The PDK used here is ASAP7 with modified .lib files: the timing, capacitance and power values were changed, while the .lef, .gds and wire RC files are unchanged. All results below are for the modified .lib, and differ from what the original PDK gives.

==> config.mk <==
export PLATFORM = asap7
export DESIGN_NAME = serial_frame_tx
export DESIGN_NICKNAME = d
export VERILOG_FILES = /design/src/rtl/serial_frame_tx_pkg.sv /design/src/rtl/serial_frame_tx_frame_bit_counter.sv /design/src/rtl/serial_frame_tx.sv
export SDC_FILE = /design/constraint.sdc
export NUM_CORES = 1
export LEC_CHECK = 0
export ABC_CLOCK_PERIOD_IN_PS = 270
export BUFFER_PORTS_ARGS = -buffer_cell BUFx2_ASAP7_75t_R
export CORE_ASPECT_RATIO = 0.75
export CORE_MARGIN = 0.75
export CORE_UTILIZATION = 30
export CORNER = WC
export CTS_CLUSTER_SIZE = 25
export DETAILED_ROUTE_END_ITERATION = 8
export GPL_TIMING_DRIVEN = 0
export PLACE_DENSITY = 0.5
export SYNTH_ARGS = -nofsm -noshare
export SYNTH_HDL_FRONTEND = slang
export SYNTH_SLANG_ARGS = --single-unit
export WC_NLDM_LIB_FILES = /design/modified/asap7sc7p5t_AO_RVT_SS_nldm_211120.lib /design/modified/asap7sc7p5t_INVBUF_RVT_SS_nldm_220122.lib /design/modified/asap7sc7p5t_OA_RVT_SS_nldm_211120.lib /design/modified/asap7sc7p5t_SIMPLE_RVT_SS_nldm_211120.lib /design/modified/asap7sc7p5t_SEQ_RVT_SS_nldm_220123.lib
==> constraint.sdc <==
# times in ps, capacitances in fF
create_clock -name clk -period 270 [get_ports clk]
set_input_delay 27 -clock clk [delete_from_list [all_inputs] [get_ports clk]]
set_output_delay 27 -clock clk [all_outputs]
set_load 1 [all_outputs]
==> src/rtl/serial_frame_tx_pkg.sv <==
// Shared constants for the serial frame transmitter and the demux controller:
// field widths, line levels and the frame state encoding.
package serial_frame_tx_pkg;

    localparam int PORT_W_DEF = 2;
    localparam int CNT_W_DEF  = 4;

    localparam logic LINE_IDLE_LVL = 1'b1;
    localparam logic START_BIT     = 1'b0;

    typedef enum logic [2:0] {
        ST_IDLE  = 3'd0,
        ST_ARMED = 3'd1,
        ST_START = 3'd2,
        ST_PORT  = 3'd3,
        ST_COUNT = 3'd4,
        ST_DATA  = 3'd5
    } frame_state_t;

    function automatic int max_int(input int a, input int b);
        return (a > b) ? a : b;
    endfunction

endpackage

==> src/rtl/serial_frame_tx_frame_bit_counter.sv <==
// Loadable down-counter used to count the bits remaining in a frame field.
// A load wins over counting; counting stops at zero.
module frame_bit_counter #(
    parameter int W = 4
) (
    input  logic         clk,
    input  logic         rst,
    input  logic         en,
    input  logic         load,
    input  logic [W-1:0] load_val,
    output logic [W-1:0] count,
    output logic         zero
);

    always_ff @(posedge clk) begin
        if (!rst) begin
            count <= '0;
        end else if (load) begin
            count <= load_val;
        end else if (en && (count != '0)) begin
            count <= count - W'(1);
        end
    end

    assign zero = (count == '0);

endmodule

==> src/rtl/serial_frame_tx.sv <==
// Serialises a (port, length, payload) request onto one line as
// start bit, port MSB-first, length MSB-first, payload LSB-first.
module serial_frame_tx
    import serial_frame_tx_pkg::*;
#(
    parameter int   PORT_W   = PORT_W_DEF,
    parameter int   CNT_W    = CNT_W_DEF,
    parameter int   DATA_W   = 15,
    parameter logic IDLE_LVL = LINE_IDLE_LVL
) (
    input  logic              clk,
    input  logic              rst,
    input  logic              bit_en,
    input  logic              start,
    input  logic [PORT_W-1:0] port_in,
    input  logic [CNT_W-1:0]  len_in,
    input  logic [DATA_W-1:0] data_in,
    output logic              ser_out,
    output logic              ready,
    output logic              busy,
    output logic              done
);

    localparam int CW = max_int(PORT_W, CNT_W);
    localparam logic [CW-1:0] PORT_LAST = CW'(PORT_W - 1);
    localparam logic [CW-1:0] CNT_LAST  = CW'(CNT_W - 1);

    frame_state_t state, state_n;

    // Shift copies are loaded once on accept and only consumed afterwards,
    // so the request inputs have no influence once a frame is under way.
    logic [PORT_W-1:0] port_sh, port_sh_n;
    logic [CNT_W-1:0]  len_q, len_q_n;
    logic [CNT_W-1:0]  len_sh, len_sh_n;
    logic [DATA_W-1:0] data_sh, data_sh_n;
    logic              ser_q, ser_n;
    logic              done_q, done_n;

    logic              cnt_load;
    logic [CW-1:0]     cnt_val;
    logic [CW-1:0]     cnt;
    logic              cnt_zero;

    frame_bit_counter #(.W(CW)) u_bit_counter (
        .clk      (clk),
        .rst      (rst),
        .en       (bit_en),
        .load     (cnt_load),
        .load_val (cnt_val),
        .count    (cnt),
        .zero     (cnt_zero)
    );

    always_ff @(posedge clk) begin
        if (!rst) begin
            state   <= ST_IDLE;
            port_sh <= '0;
            len_q   <= '0;
            len_sh  <= '0;
            data_sh <= '0;
            ser_q   <= IDLE_LVL;
            done_q  <= 1'b0;
        end else begin
            state   <= state_n;
            port_sh <= port_sh_n;
            len_q   <= len_q_n;
            len_sh  <= len_sh_n;
            data_sh <= data_sh_n;
            ser_q   <= ser_n;
            done_q  <= done_n;
        end
    end

    // The line value is decided one edge ahead so every output is a flop.
    always_comb begin
        state_n   = state;
        port_sh_n = port_sh;
        len_q_n   = len_q;
        len_sh_n  = len_sh;
        data_sh_n = data_sh;
        ser_n     = ser_q;
        done_n    = 1'b0;
        cnt_load  = 1'b0;
        cnt_val   = '0;

        case (state)
            ST_IDLE: begin
                ser_n = IDLE_LVL;
                if (start) begin
                    state_n   = ST_ARMED;
                    port_sh_n = port_in;
                    len_q_n   = len_in;
                    len_sh_n  = len_in;
                    data_sh_n = data_in;
                end
            end
            ST_ARMED: begin
                if (bit_en) begin
                    state_n = ST_START;
                    ser_n   = START_BIT;
                end
            end
            ST_START: begin
                if (bit_en) begin
                    state_n   = ST_PORT;
                    ser_n     = port_sh[PORT_W-1];
                    port_sh_n = port_sh << 1;
                    cnt_load  = 1'b1;
                    cnt_val   = PORT_LAST;
                end
            end
            ST_PORT: begin
                if (bit_en) begin
                    if (cnt_zero) begin
                        state_n  = ST_COUNT;
                        ser_n    = len_sh[CNT_W-1];
                        len_sh_n = len_sh << 1;
                        cnt_load = 1'b1;
                        cnt_val  = CNT_LAST;
                    end else begin
                        ser_n     = port_sh[PORT_W-1];
                        port_sh_n = port_sh << 1;
                    end
                end
            end
            ST_COUNT: begin
                if (bit_en) begin
                    if (!cnt_zero) begin
                        ser_n    = len_sh[CNT_W-1];
                        len_sh_n = len_sh << 1;
                    end else if (len_q != '0) begin
                        state_n   = ST_DATA;
                        ser_n     = data_sh[0];
                        data_sh_n = data_sh >> 1;
                        cnt_load  = 1'b1;
                        cnt_val   = CW'(len_q) - CW'(1);
                    end else begin
                        state_n = ST_IDLE;
                        ser_n   = IDLE_LVL;
                        done_n  = 1'b1;
                    end
                end
            end
            ST_DATA: begin
                if (bit_en) begin
                    if (cnt_zero) begin
                        state_n = ST_IDLE;
                        ser_n   = IDLE_LVL;
                        done_n  = 1'b1;
                    end else begin
                        ser_n     = data_sh[0];
                        data_sh_n = data_sh >> 1;
                    end
                end
            end
            default: begin
                state_n = ST_IDLE;
                ser_n   = IDLE_LVL;
            end
        endcase
    end

    assign ser_out = ser_q;
    assign done    = done_q;
    assign ready   = (state == ST_IDLE);
    assign busy    = (state != ST_IDLE);

endmodule

==> asap7_excerpts/config.mk <==
# From asap7/config.mk (excerpt)
# The design's config.mk overrides what is set with ?=.
export DONT_USE_CELLS          = *x1p*_ASAP7* *xp*_ASAP7*
export DONT_USE_CELLS          += SDF* ICG*
export MIN_ROUTING_LAYER       ?= M2
export MIN_CLK_ROUTING_LAYER   ?= M4
export MAX_ROUTING_LAYER       ?= M7
==> asap7_excerpts/tech.lef <==
# From asap7/lef/asap7_tech_1x_201209.lef (excerpt)
LAYER M2
  TYPE ROUTING ;
  DIRECTION HORIZONTAL ;
  WIDTH 0.018 ;
  PITCH 0.045 0.036 ;
END M2
LAYER M3
  TYPE ROUTING ;
  DIRECTION VERTICAL ;
  PITCH 0.036 ;
  WIDTH 0.018 ;
END M3
LAYER M4
  TYPE ROUTING ;
  DIRECTION HORIZONTAL ;
  PITCH 0.048 ;
  WIDTH 0.024 ;
END M4
LAYER M5
  TYPE ROUTING ;
  DIRECTION VERTICAL ;
  PITCH 0.048 ;
  WIDTH 0.024 ;
END M5
LAYER M6
  TYPE ROUTING ;
  DIRECTION HORIZONTAL ;
  PITCH 0.064 ;
  WIDTH 0.032 ;
END M6
LAYER M7
  TYPE ROUTING ;
  DIRECTION VERTICAL ;
  PITCH 0.064 ;
  WIDTH 0.032 ;
  TYPE ROUTING ;
  DIRECTION VERTICAL ;
END M7
# From asap7/lef/asap7sc7p5t_28_R_1x_220121a.lef (excerpt)
SITE asap7sc7p5t
  CLASS CORE ;
  SIZE 0.054 BY 0.270 ;
END asap7sc7p5t
==> asap7_excerpts/setRC.tcl <==
# From asap7/setRC.tcl (excerpt)
# kohm/um and fF/um, for estimates until the routed wires are extracted.
set_layer_rc -layer M2 -resistance 4.62311E-02 -capacitance 1.84542E-01
set_layer_rc -layer M3 -resistance 3.63251E-02 -capacitance 1.53955E-01
set_layer_rc -layer M4 -resistance 2.03083E-02 -capacitance 1.89434E-01
set_layer_rc -layer M5 -resistance 1.93005E-02 -capacitance 1.71593E-01
set_layer_rc -layer M6 -resistance 1.18619E-02 -capacitance 1.76146E-01
set_layer_rc -layer M7 -resistance 1.25311E-02 -capacitance 1.47030E-01
set_wire_rc -signal -resistance 3.23151E-02 -capacitance 1.73323E-01
set_wire_rc -clock -resistance 5.13971E-02 -capacitance 1.44549E-01
==> asap7_excerpts/modified/cells.lib <==
/* modified .lib: these are not the original PDK's values */
/* An excerpt, not the whole library; the values are the modified ones that the flow read. Cells:
   for some kinds of gate, the type with the most total area after synthesis. It also covers part of
   the worst setup path after synthesis. Some of that path's arcs have their delay table, with only
   the index points near the path's slews and loads. Of an arc's conditions, only those that set its
   delay on the path are kept. Further tables are examples, with their first few index points only.
   Units and nominal conditions, the same in each file, are given once. Everything else is left out.
   */
/* /design/modified/asap7sc7p5t_AO_RVT_SS_nldm_211120.lib (modified) */
library (asap7sc7p5t_AO_RVT_SS_nldm_211120) {
  delay_model : table_lookup;
  capacitive_load_unit (1,ff);
  leakage_power_unit : "1pW";
  time_unit : "1ps";
  voltage_unit : "1V";
  nom_voltage : 0.63;
  lu_table_template (delay_template_7x7_x1) {
    variable_1 : input_net_transition;
    variable_2 : total_output_net_capacitance;
  }
  power_lut_template (power_template_7x7_x1) {
    variable_1 : input_transition_time;
    variable_2 : total_output_net_capacitance;
  }
  cell (AO21x1_ASAP7_75t_R) {
    area : 0.08748;
    leakage_power () {
      value : 1308.37;
    }
    pin (Y) {
      direction : output;
      function : "(A1 * A2) + (B)";
      internal_power () {
        related_pin : "B";
        when : "(!A1 * !A2)";
        rise_power (power_template_7x7_x1) {
          index_1 ("5, 10, 20");
          index_2 ("0.72, 1.44");
          values ( \
            "0.0668796, 0.0690736", \
            "0.0649423, 0.0672212", \
            "0.0613804, 0.0633968" \
          );
        }
      }
    }
    pin (A1) {
      direction : input;
      capacitance : 0.42704;
      rise_capacitance : 0.42704;
      fall_capacitance : 0.42086;
    }
    pin (A2) {
      direction : input;
      capacitance : 0.438449;
      rise_capacitance : 0.438252;
      fall_capacitance : 0.438449;
    }
    pin (B) {
      direction : input;
      capacitance : 0.439187;
      rise_capacitance : 0.436033;
      fall_capacitance : 0.439187;
    }
  }
  cell (AO221x2_ASAP7_75t_R) {
    area : 0.16038;
    pin (Y) {
      direction : output;
      function : "(A1 * A2) + (B1 * B2) + (C)";
      timing () {
        related_pin : "A2";
        timing_sense : positive_unate;
        timing_type : combinational;
        when : "(A1 * B1 * !B2 * !C)";
        cell_fall (delay_template_7x7_x1) {
          index_1 ("20, 40");
          index_2 ("2.88, 5.76");
          values ( \
            "44.0857, 51.0069", \
            "46.7414, 53.6616" \
          );
        }
      }
    }
    pin (A1) {
      direction : input;
      capacitance : 0.362285;
      rise_capacitance : 0.35882;
      fall_capacitance : 0.362285;
    }
    pin (A2) {
      direction : input;
      capacitance : 0.335794;
      rise_capacitance : 0.33522;
      fall_capacitance : 0.335794;
    }
    pin (B1) {
      direction : input;
      capacitance : 0.401359;
      rise_capacitance : 0.401112;
      fall_capacitance : 0.401359;
    }
    pin (B2) {
      direction : input;
      capacitance : 0.373988;
      rise_capacitance : 0.373988;
      fall_capacitance : 0.370842;
    }
    pin (C) {
      direction : input;
      capacitance : 0.371684;
      rise_capacitance : 0.368435;
      fall_capacitance : 0.371684;
    }
  }
}
/* /design/modified/asap7sc7p5t_INVBUF_RVT_SS_nldm_220122.lib (modified) */
library (asap7sc7p5t_INVBUF_RVT_SS_nldm_211120) {
  lu_table_template (delay_template_7x7_x1) {
    variable_1 : input_net_transition;
    variable_2 : total_output_net_capacitance;
  }
  cell (BUFx2_ASAP7_75t_R) {
    area : 0.0729;
    leakage_power () {
      value : 1206.98;
    }
    pin (Y) {
      direction : output;
      function : "A";
    }
    pin (A) {
      direction : input;
      capacitance : 0.511565;
      rise_capacitance : 0.511565;
      fall_capacitance : 0.511439;
    }
  }
  cell (BUFx3_ASAP7_75t_R) {
    area : 0.08748;
    pin (Y) {
      direction : output;
      function : "A";
      timing () {
        related_pin : "A";
        timing_sense : positive_unate;
        timing_type : combinational;
        cell_rise (delay_template_7x7_x1) {
          index_1 ("20, 40, 80");
          index_2 ("2.88, 5.76");
          values ( \
            "19.1438, 23.2946", \
            "23.3279, 27.46", \
            "29.4396, 33.6809" \
          );
        }
      }
    }
    pin (A) {
      direction : input;
      capacitance : 0.593584;
      rise_capacitance : 0.593533;
      fall_capacitance : 0.593584;
    }
  }
  cell (INVx1_ASAP7_75t_R) {
    area : 0.04374;
    leakage_power () {
      value : 445.51;
    }
    pin (Y) {
      direction : output;
      function : "!A";
      timing () {
        related_pin : "A";
        timing_sense : negative_unate;
        timing_type : combinational;
        cell_rise (delay_template_7x7_x1) {
          index_1 ("5, 10, 20");
          index_2 ("0.72, 1.44");
          values ( \
            "9.73731, 14.3308", \
            "11.4714, 16.0966", \
            "14.9058, 19.6282" \
          );
        }
      }
    }
    pin (A) {
      direction : input;
      capacitance : 0.584554;
      rise_capacitance : 0.584554;
      fall_capacitance : 0.583893;
    }
  }
}
/* /design/modified/asap7sc7p5t_OA_RVT_SS_nldm_211120.lib (modified) */
library (asap7sc7p5t_OA_RVT_SS_nldm_211120) {
  lu_table_template (delay_template_7x7_x1) {
    variable_1 : input_net_transition;
    variable_2 : total_output_net_capacitance;
  }
  power_lut_template (power_template_7x7_x1) {
    variable_1 : input_transition_time;
    variable_2 : total_output_net_capacitance;
  }
  cell (OA211x2_ASAP7_75t_R) {
    area : 0.11664;
    leakage_power () {
      value : 2132.48;
    }
    pin (Y) {
      direction : output;
      function : "(A1 * B * C) + (A2 * B * C)";
      timing () {
        related_pin : "A1";
        timing_sense : positive_unate;
        timing_type : combinational;
        cell_rise (delay_template_7x7_x1) {
          index_1 ("5, 10, 20");
          index_2 ("1.44, 2.88");
          values ( \
            "25.3487, 29.7201", \
            "26.2783, 30.639", \
            "28.2624, 32.6358" \
          );
        }
      }
      internal_power () {
        related_pin : "C";
        when : "(!A1 * A2 * B)";
        rise_power (power_template_7x7_x1) {
          index_1 ("5, 10, 20");
          index_2 ("1.44, 2.88");
          values ( \
            "0.178813, 0.183499", \
            "0.177972, 0.182672", \
            "0.176492, 0.181565" \
          );
        }
      }
    }
    pin (A1) {
      direction : input;
      capacitance : 0.488719;
      rise_capacitance : 0.486058;
      fall_capacitance : 0.488719;
    }
    pin (A2) {
      direction : input;
      capacitance : 0.519915;
      rise_capacitance : 0.519915;
      fall_capacitance : 0.519429;
    }
    pin (B) {
      direction : input;
      capacitance : 0.394137;
      rise_capacitance : 0.394137;
      fall_capacitance : 0.38873;
    }
    pin (C) {
      direction : input;
      capacitance : 0.405168;
      rise_capacitance : 0.405168;
      fall_capacitance : 0.397731;
    }
  }
}
/* /design/modified/asap7sc7p5t_SIMPLE_RVT_SS_nldm_211120.lib (modified) */
library (asap7sc7p5t_SIMPLE_RVT_SS_nldm_211120) {
  lu_table_template (delay_template_7x7_x1) {
    variable_1 : input_net_transition;
    variable_2 : total_output_net_capacitance;
  }
  cell (AND3x1_ASAP7_75t_R) {
    area : 0.08748;
    leakage_power () {
      value : 1522.88;
    }
    pin (Y) {
      direction : output;
      function : "(A * B * C)";
    }
    pin (A) {
      direction : input;
      capacitance : 0.471854;
      rise_capacitance : 0.47046;
      fall_capacitance : 0.471854;
    }
    pin (B) {
      direction : input;
      capacitance : 0.439574;
      rise_capacitance : 0.439574;
      fall_capacitance : 0.431706;
    }
    pin (C) {
      direction : input;
      capacitance : 0.438895;
      rise_capacitance : 0.438895;
      fall_capacitance : 0.429506;
    }
  }
  cell (AND4x2_ASAP7_75t_R) {
    area : 0.11664;
    pin (Y) {
      direction : output;
      function : "(A * B * C * D)";
      timing () {
        related_pin : "A";
        timing_sense : positive_unate;
        timing_type : combinational;
        cell_rise (delay_template_7x7_x1) {
          index_1 ("40, 80");
          index_2 ("2.88, 5.76");
          values ( \
            "45.8558, 54.4065", \
            "53.9186, 62.4853" \
          );
        }
      }
    }
    pin (A) {
      direction : input;
      capacitance : 0.474649;
      rise_capacitance : 0.474298;
      fall_capacitance : 0.474649;
    }
    pin (B) {
      direction : input;
      capacitance : 0.438725;
      rise_capacitance : 0.438725;
      fall_capacitance : 0.430524;
    }
    pin (C) {
      direction : input;
      capacitance : 0.435604;
      rise_capacitance : 0.435604;
      fall_capacitance : 0.426623;
    }
    pin (D) {
      direction : input;
      capacitance : 0.450803;
      rise_capacitance : 0.450803;
      fall_capacitance : 0.440801;
    }
  }
  cell (NAND2x1_ASAP7_75t_R) {
    area : 0.08748;
    leakage_power () {
      value : 1162.69;
    }
    pin (Y) {
      direction : output;
      function : "(!A) + (!B)";
    }
    pin (A) {
      direction : input;
      capacitance : 0.832409;
      rise_capacitance : 0.832409;
      fall_capacitance : 0.803178;
    }
    pin (B) {
      direction : input;
      capacitance : 0.832;
      rise_capacitance : 0.831917;
      fall_capacitance : 0.832;
    }
  }
  cell (NAND2x2_ASAP7_75t_R) {
    area : 0.1458;
    pin (Y) {
      direction : output;
      function : "(!A) + (!B)";
      timing () {
        related_pin : "B";
        timing_sense : negative_unate;
        timing_type : combinational;
        cell_rise (delay_template_7x7_x1) {
          index_1 ("20, 40");
          index_2 ("1.44, 2.88, 5.76");
          values ( \
            "13.4569, 17.097, 24.3927", \
            "17.6843, 22.4789, 30.0084" \
          );
        }
      }
    }
    pin (A) {
      direction : input;
      capacitance : 1.6121;
      rise_capacitance : 1.6121;
      fall_capacitance : 1.5573;
    }
    pin (B) {
      direction : input;
      capacitance : 1.71985;
      rise_capacitance : 1.71985;
      fall_capacitance : 1.71778;
    }
  }
  cell (NOR2x1_ASAP7_75t_R) {
    area : 0.08748;
    leakage_power () {
      value : 946.771;
    }
    pin (Y) {
      direction : output;
      function : "(!A * !B)";
      timing () {
        related_pin : "B";
        timing_sense : negative_unate;
        timing_type : combinational;
        cell_fall (delay_template_7x7_x1) {
          index_1 ("20, 40");
          index_2 ("1.44, 2.88");
          values ( \
            "16.7745, 22.9752", \
            "22.4475, 29.5188" \
          );
        }
      }
    }
    pin (A) {
      direction : input;
      capacitance : 0.949607;
      rise_capacitance : 0.922223;
      fall_capacitance : 0.949607;
    }
    pin (B) {
      direction : input;
      capacitance : 0.965211;
      rise_capacitance : 0.965211;
      fall_capacitance : 0.96347;
    }
  }
  cell (OR3x1_ASAP7_75t_R) {
    area : 0.08748;
    leakage_power () {
      value : 733.061;
    }
    pin (Y) {
      direction : output;
      function : "(A) + (B) + (C)";
      timing () {
        related_pin : "A";
        timing_sense : positive_unate;
        timing_type : combinational;
        cell_rise (delay_template_7x7_x1) {
          index_1 ("5, 10, 20");
          index_2 ("0.72, 1.44");
          values ( \
            "16.9407, 21.2324", \
            "18.4765, 22.7893", \
            "21.5392, 25.8291" \
          );
        }
      }
    }
    pin (A) {
      direction : input;
      capacitance : 0.571146;
      rise_capacitance : 0.571146;
      fall_capacitance : 0.570377;
    }
    pin (B) {
      direction : input;
      capacitance : 0.531339;
      rise_capacitance : 0.524481;
      fall_capacitance : 0.531339;
    }
    pin (C) {
      direction : input;
      capacitance : 0.531881;
      rise_capacitance : 0.52259;
      fall_capacitance : 0.531881;
    }
  }
  cell (XNOR2x2_ASAP7_75t_R) {
    area : 0.16038;
    leakage_power () {
      value : 2164.77;
    }
    pin (Y) {
      direction : output;
      function : "(A * B) + (!A * !B)";
      timing () {
        related_pin : "A";
        timing_sense : positive_unate;
        timing_type : combinational;
        when : "B";
        cell_rise (delay_template_7x7_x1) {
          index_1 ("5, 10");
          index_2 ("1.44, 2.88, 5.76");
          values ( \
            "35.1262, 41.6088, 52.8095", \
            "36.584, 43.0688, 54.2707" \
          );
        }
      }
    }
    pin (A) {
      direction : input;
      capacitance : 0.839038;
      rise_capacitance : 0.838281;
      fall_capacitance : 0.839038;
    }
    pin (B) {
      direction : input;
      capacitance : 0.798676;
      rise_capacitance : 0.798676;
      fall_capacitance : 0.719493;
    }
  }
}
/* /design/modified/asap7sc7p5t_SEQ_RVT_SS_nldm_220123.lib (modified) */
library (asap7sc7p5t_SEQ_RVT_SS_nldm_220123) {
  lu_table_template (delay_template_7x7) {
    variable_1 : input_net_transition;
    variable_2 : total_output_net_capacitance;
  }
  power_lut_template (passive_power_template_7x1) {
    variable_1 : input_transition_time;
  }
  cell (DFFHQNx1_ASAP7_75t_R) {
    area : 0.2916;
    leakage_power () {
      value : 2077.84;
    }
    pin (QN) {
      direction : output;
      function : "IQN";
      timing () {
        related_pin : "CLK";
        timing_sense : non_unate;
        timing_type : rising_edge;
        cell_rise (delay_template_7x7) {
          index_1 ("5, 10");
          index_2 ("2.88, 5.76");
          values ( \
            "73.0184, 90.3296", \
            "74.5007, 91.8088" \
          );
        }
      }
    }
    pin (CLK) {
      direction : input;
      capacitance : 0.433239;
      rise_capacitance : 0.43317;
      fall_capacitance : 0.433239;
      internal_power () {
        when : "(!D * !QN)";
        fall_power (passive_power_template_7x1) {
          index_1 ("5, 10, 20");
          values ( \
            "0.568641, 0.565991, 0.560829" \
          );
        }
      }
    }
    pin (D) {
      direction : input;
      capacitance : 0.508984;
      rise_capacitance : 0.508984;
      fall_capacitance : 0.503097;
    }
    ff (IQN,IQNN) {
      clocked_on : "CLK";
      next_state : "!D";
    }
  }
}
(results with the modified .lib)
Cells and area after synthesis, for the excerpt's cell types

Instances and area:

| cell                          | number | area (µm²) |
|---|---|---|
| DFFHQNx1                      | 34     | 9.914 |
| OA211x2                       | 29     | 3.383 |
| AO21x1                        | 34     | 2.974 |
| AND3x1                        | 26     | 2.274 |
| INVx1                         | 30     | 1.312 |
| NAND2x1                       | 15     | 1.312 |
| BUFx2                         | 11     | 0.802 |
| OR3x1                         | 6      | 0.525 |
| XNOR2x2                       | 3      | 0.481 |
| BUFx3                         | 5      | 0.437 |
| NOR2x1                        | 3      | 0.262 |
| AO221x2                       | 1      | 0.160 |
| NAND2x2                       | 1      | 0.146 |
| AND4x2                        | 1      | 0.117 |
| types not in the excerpt (20) | 60     | 6.678 |
| total                         | 259    | 30.778 |

Slew, load and delay along the worst setup path after synthesis

OpenSTA, ideal clock, no wires.

Path type: reg2reg
Clock arrival at the launching flip-flop: 0.0 ps

Arcs:

| cell     | arc       | edges        | slew at the input (ps) | fanout | load (fF) | cell delay (ps) | arrival at the output (ps) |
|---|---|---|---|---|---|---|---|
| DFFHQNx1 | CLK to QN | rise to rise | 0.0                    | 6      | 3.97      | 78.1            | 78.1 |
| AND4x2   | A to Y    | rise to rise | 60.1                   | 4      | 3.31      | 51.2            | 129.3 |
| NOR2x1   | B to Y    | rise to fall | 28.6                   | 3      | 1.51      | 19.5            | 148.8 |
| AO221x2  | A2 to Y   | fall to fall | 20.9                   | 6      | 4.60      | 48.3            | 197.1 |
| NAND2x2  | B to Y    | fall to rise | 26.8                   | 6      | 3.02      | 19.3            | 216.4 |
| BUFx3    | A to Y    | rise to rise | 25.0                   | 10     | 4.74      | 22.9            | 239.3 |
| OA211x2  | A1 to Y   | rise to rise | 17.9                   | 1      | 0.51      | 25.0            | 264.3 |

Data arrival time: 264.3 ps
Required time: 247.4 ps
Slack: -16.9 ps

(results with the modified .lib)
==> results.txt <==
Status = complete, no violations
Max Clk Rate = 3.708 GHz
Final setup skew = 3.271 ps
Layout area overhead = 26.10%
Clock transition at the registers of the reported paths = 22 ps
Sequential power share = 0.301
Worst-path cell chain = BUFx2 -> BUFx2 -> AND2x2 -> AO21x1 -> AO32x1 -> OA211x2 -> OA21x2
Layout Cells excl Fill = 391
Most used cell, CP = BUFx2
Number of nets in the layout = 351
Core Area = 100.8 um^2
Initial core utilization = 0.3054
P_int = 0.6326 mW
LEAKAGE = 372.8 nW
Detailed Route WL = 755 um
Final hold violations = 0
Slew @ Worst Pin = 77.93 ps
Critical Path AT = 317 ps
Dominant cell type by area after synthesis = DFFHQNx1
Switch share = 0.3243
Synth area leaders = DFFHQNx1 32%, OA211x2 11%, AO21x1 9.7%
Synthesized area = 30.78 um^2
Setup WS post-layout = 0.3302 ps
Root buf cell = BUFx4
CP Capture Type = flop
Final count of negative-setup-slack endpoints = 0
IO Pins = 29
Largest net degree at the start of global routing = 12
P_sw = 0.3038 mW
Ant. Diodes = 0
Worst vdd ir = 3.865 mV
Worst hold path type = in2reg
Share of cells above drive strength 1 = 0.4740
Final Critical Period = 269.7 ps
Worst path slowest cell = DFFHQNx1
Synth unique cells = 34
Setup_tns = 0 ps
CP peak stage delay = 80 ps
Syn Inst Count = 259
Sink Count = 34
Final period utilization = 0.9988
Total CTS buffers = 5
Logic pwr share = 0.587
Hold buffer count at CTS = 0
Synth warnings = 1
DRC = 0
FFs w/ async S/R, synth = 0
Critical path launch point type = flop
Syn_nets = 284
Detailed-route via count = 2644
PnR Total Power = 0.9368 mW
Max Cap Viol = 0
Clock Path Buffers = 2
Site Rows = 32
Iter 0 DRT Violations = 49
Share of the synthesized area in the top cell type = 0.3221
Grt ovf = 0
Synth Area per Inst = 0.1188 um^2
Slew HR = 0.7565
DPL Wire Length = 510.5 um
CTS H-tree depth = 2
Horiz. Die Dim = 13.20 um
Die area = 135.5 um^2
Sequential share of the synthesized area = 0.3221
Pre-CTS setup slack = -36.15 ps
Flops & latches, synth = 34
Slew Limit Fails = 0
Number of global-route vias before repair = 2415
Critical path type = reg2reg
Total track usage = 0.06936
Worst-Skew Late Latency = 49 ps
TritonCTS clock tree = done
Clock power share = 0.112
Critical-path maximum fanout = 4
Worst EP required = 317 ps
Die height = 10.27 um
Fin Hold WS = 6.993 ps
Via density = 6.762
WL/cell = 1.931 um
Placer congestion estimate = 0.5448
Antenna viol nets, final = 0
First-pass GRT wire length = 1191 um
Top_reg_cell synth = DFFHQNx1
Pre-antenna DRT Iters = 4
Synth cell count leaders = 34 x AO21x1, 34 x DFFHQNx1, 30 x INVx1
Power per Cell Area = 24140 mW/mm^2
Cell count after placement = 351
Unrepaired setup endpoints after global routing = yes
Port buffer count = 28
[cells by family (layout without fill, tap and decap cells)]
| group | count (synthesis) | after routing | synth area share |
|---|---|---|---|
| DFF | 34 | 34 | 0.3221 |
| and+or+nand+nor | 76 | 76 | 0.2321 |
| buffers and inverters | 52 | 120 | 0.1042 |
| AOI/OAI and AO/OA | 94 | 94 | 0.3259 |
| xor gates and xnor gates | 3 | 3 | 0.01563 |
[through the flow]
stage,cell area [um^2],utilization
floorplan,31.07,-
global placement,34.98,0.3471
detailed placement,34.98,0.3471
CTS,37.94,0.3764
global route,38.81,0.3851
finish,38.81,0.3851
[final timing paths]
path	startpoint	end	slack [ps]	depth (start not counted)
min	len_in[2]	len_q[2]	7	2
max	state[1]	port_sh[1]	0.3	7
min reg2reg	port_sh[0]	port_sh[0]	80	2
max reg2reg	state[1]	port_sh[1]	0.3	7
[critical path, delay by kind of cell (launching register included)]
kind | cells | cell delay [ps]
AO/OA/AOI/OAI | 4 | 123
flip-flops | 1 | 80
AND/OR/NAND/NOR | 1 | 21
buffers and inverters | 2 | 44
[cell usage in the layout (no fill, tap or decap), drive strengths merged]
master / n
DFFHQN: 34
AND4: 7
BUF: 86
AOI221: 1
NAND2: 16
OR5: 2
AND5: 1
AO21: 34
AND3: 26
OA22: 1
OA21: 14
NOR2: 4
OR3: 6
AO221: 2
INV: 34
NAND3: 1
OAI21: 1
AO32: 2
AO22: 1
OR4: 2
XNOR2: 3
OA211: 29
NOR3: 1
AND2: 10
AOI21: 7
OAI22: 2
[routing by layer]
metal	track usage	vias to the layer above	wire length (um)
M2	0.1800	1418	362
M7	0	-	0
M5	0.01602	0	15
M3	0.1213	145	323
M6	0	0	0
M4	0.02094	25	54
M1	-	1056	-
[state kept, by name, indices dropped and copies added, names as in the netlist]
| register | flops |
|---|---|
| len_sh | 4 |
| len_q | 4 |
| done | 1 |
| state | 3 |
| ser_out | 1 |
| data_sh | 15 |
| u_bit_counter.count | 4 |
| port_sh | 2 |
[cell type report]
type                            count  area [um^2]
Inverter                           33        1.618
Buffer                             19        1.779
Multi-Input combinational cell    173        18.01
Clock buffer                        7       0.8894
Clock inverter                      1      0.08748
Sequential cell                    34        9.914
Fill cell                         522        61.97
Tap cell                           64        1.866
Timing Repair Buffer               60        4.651
[power by group through the flow]
stage               clock network, mW  logic, mW  registers (mW)
floorplan                           0      0.402           0.290
global placement                    0      0.463           0.293
detailed placement                  0      0.462           0.293
CTS                             0.107      0.523           0.282
global route                    0.112      0.579           0.284
finish                          0.105      0.550           0.282
[what timing repair did]
action                     CTS  global route
setup endpoints to repair   23            24
setup buffers               22            10
hold endpoints to repair     0             0
resized for setup            7             5
cloned                       1             0
pin swaps                    8             6
Power figures use the tool's default switching activity.
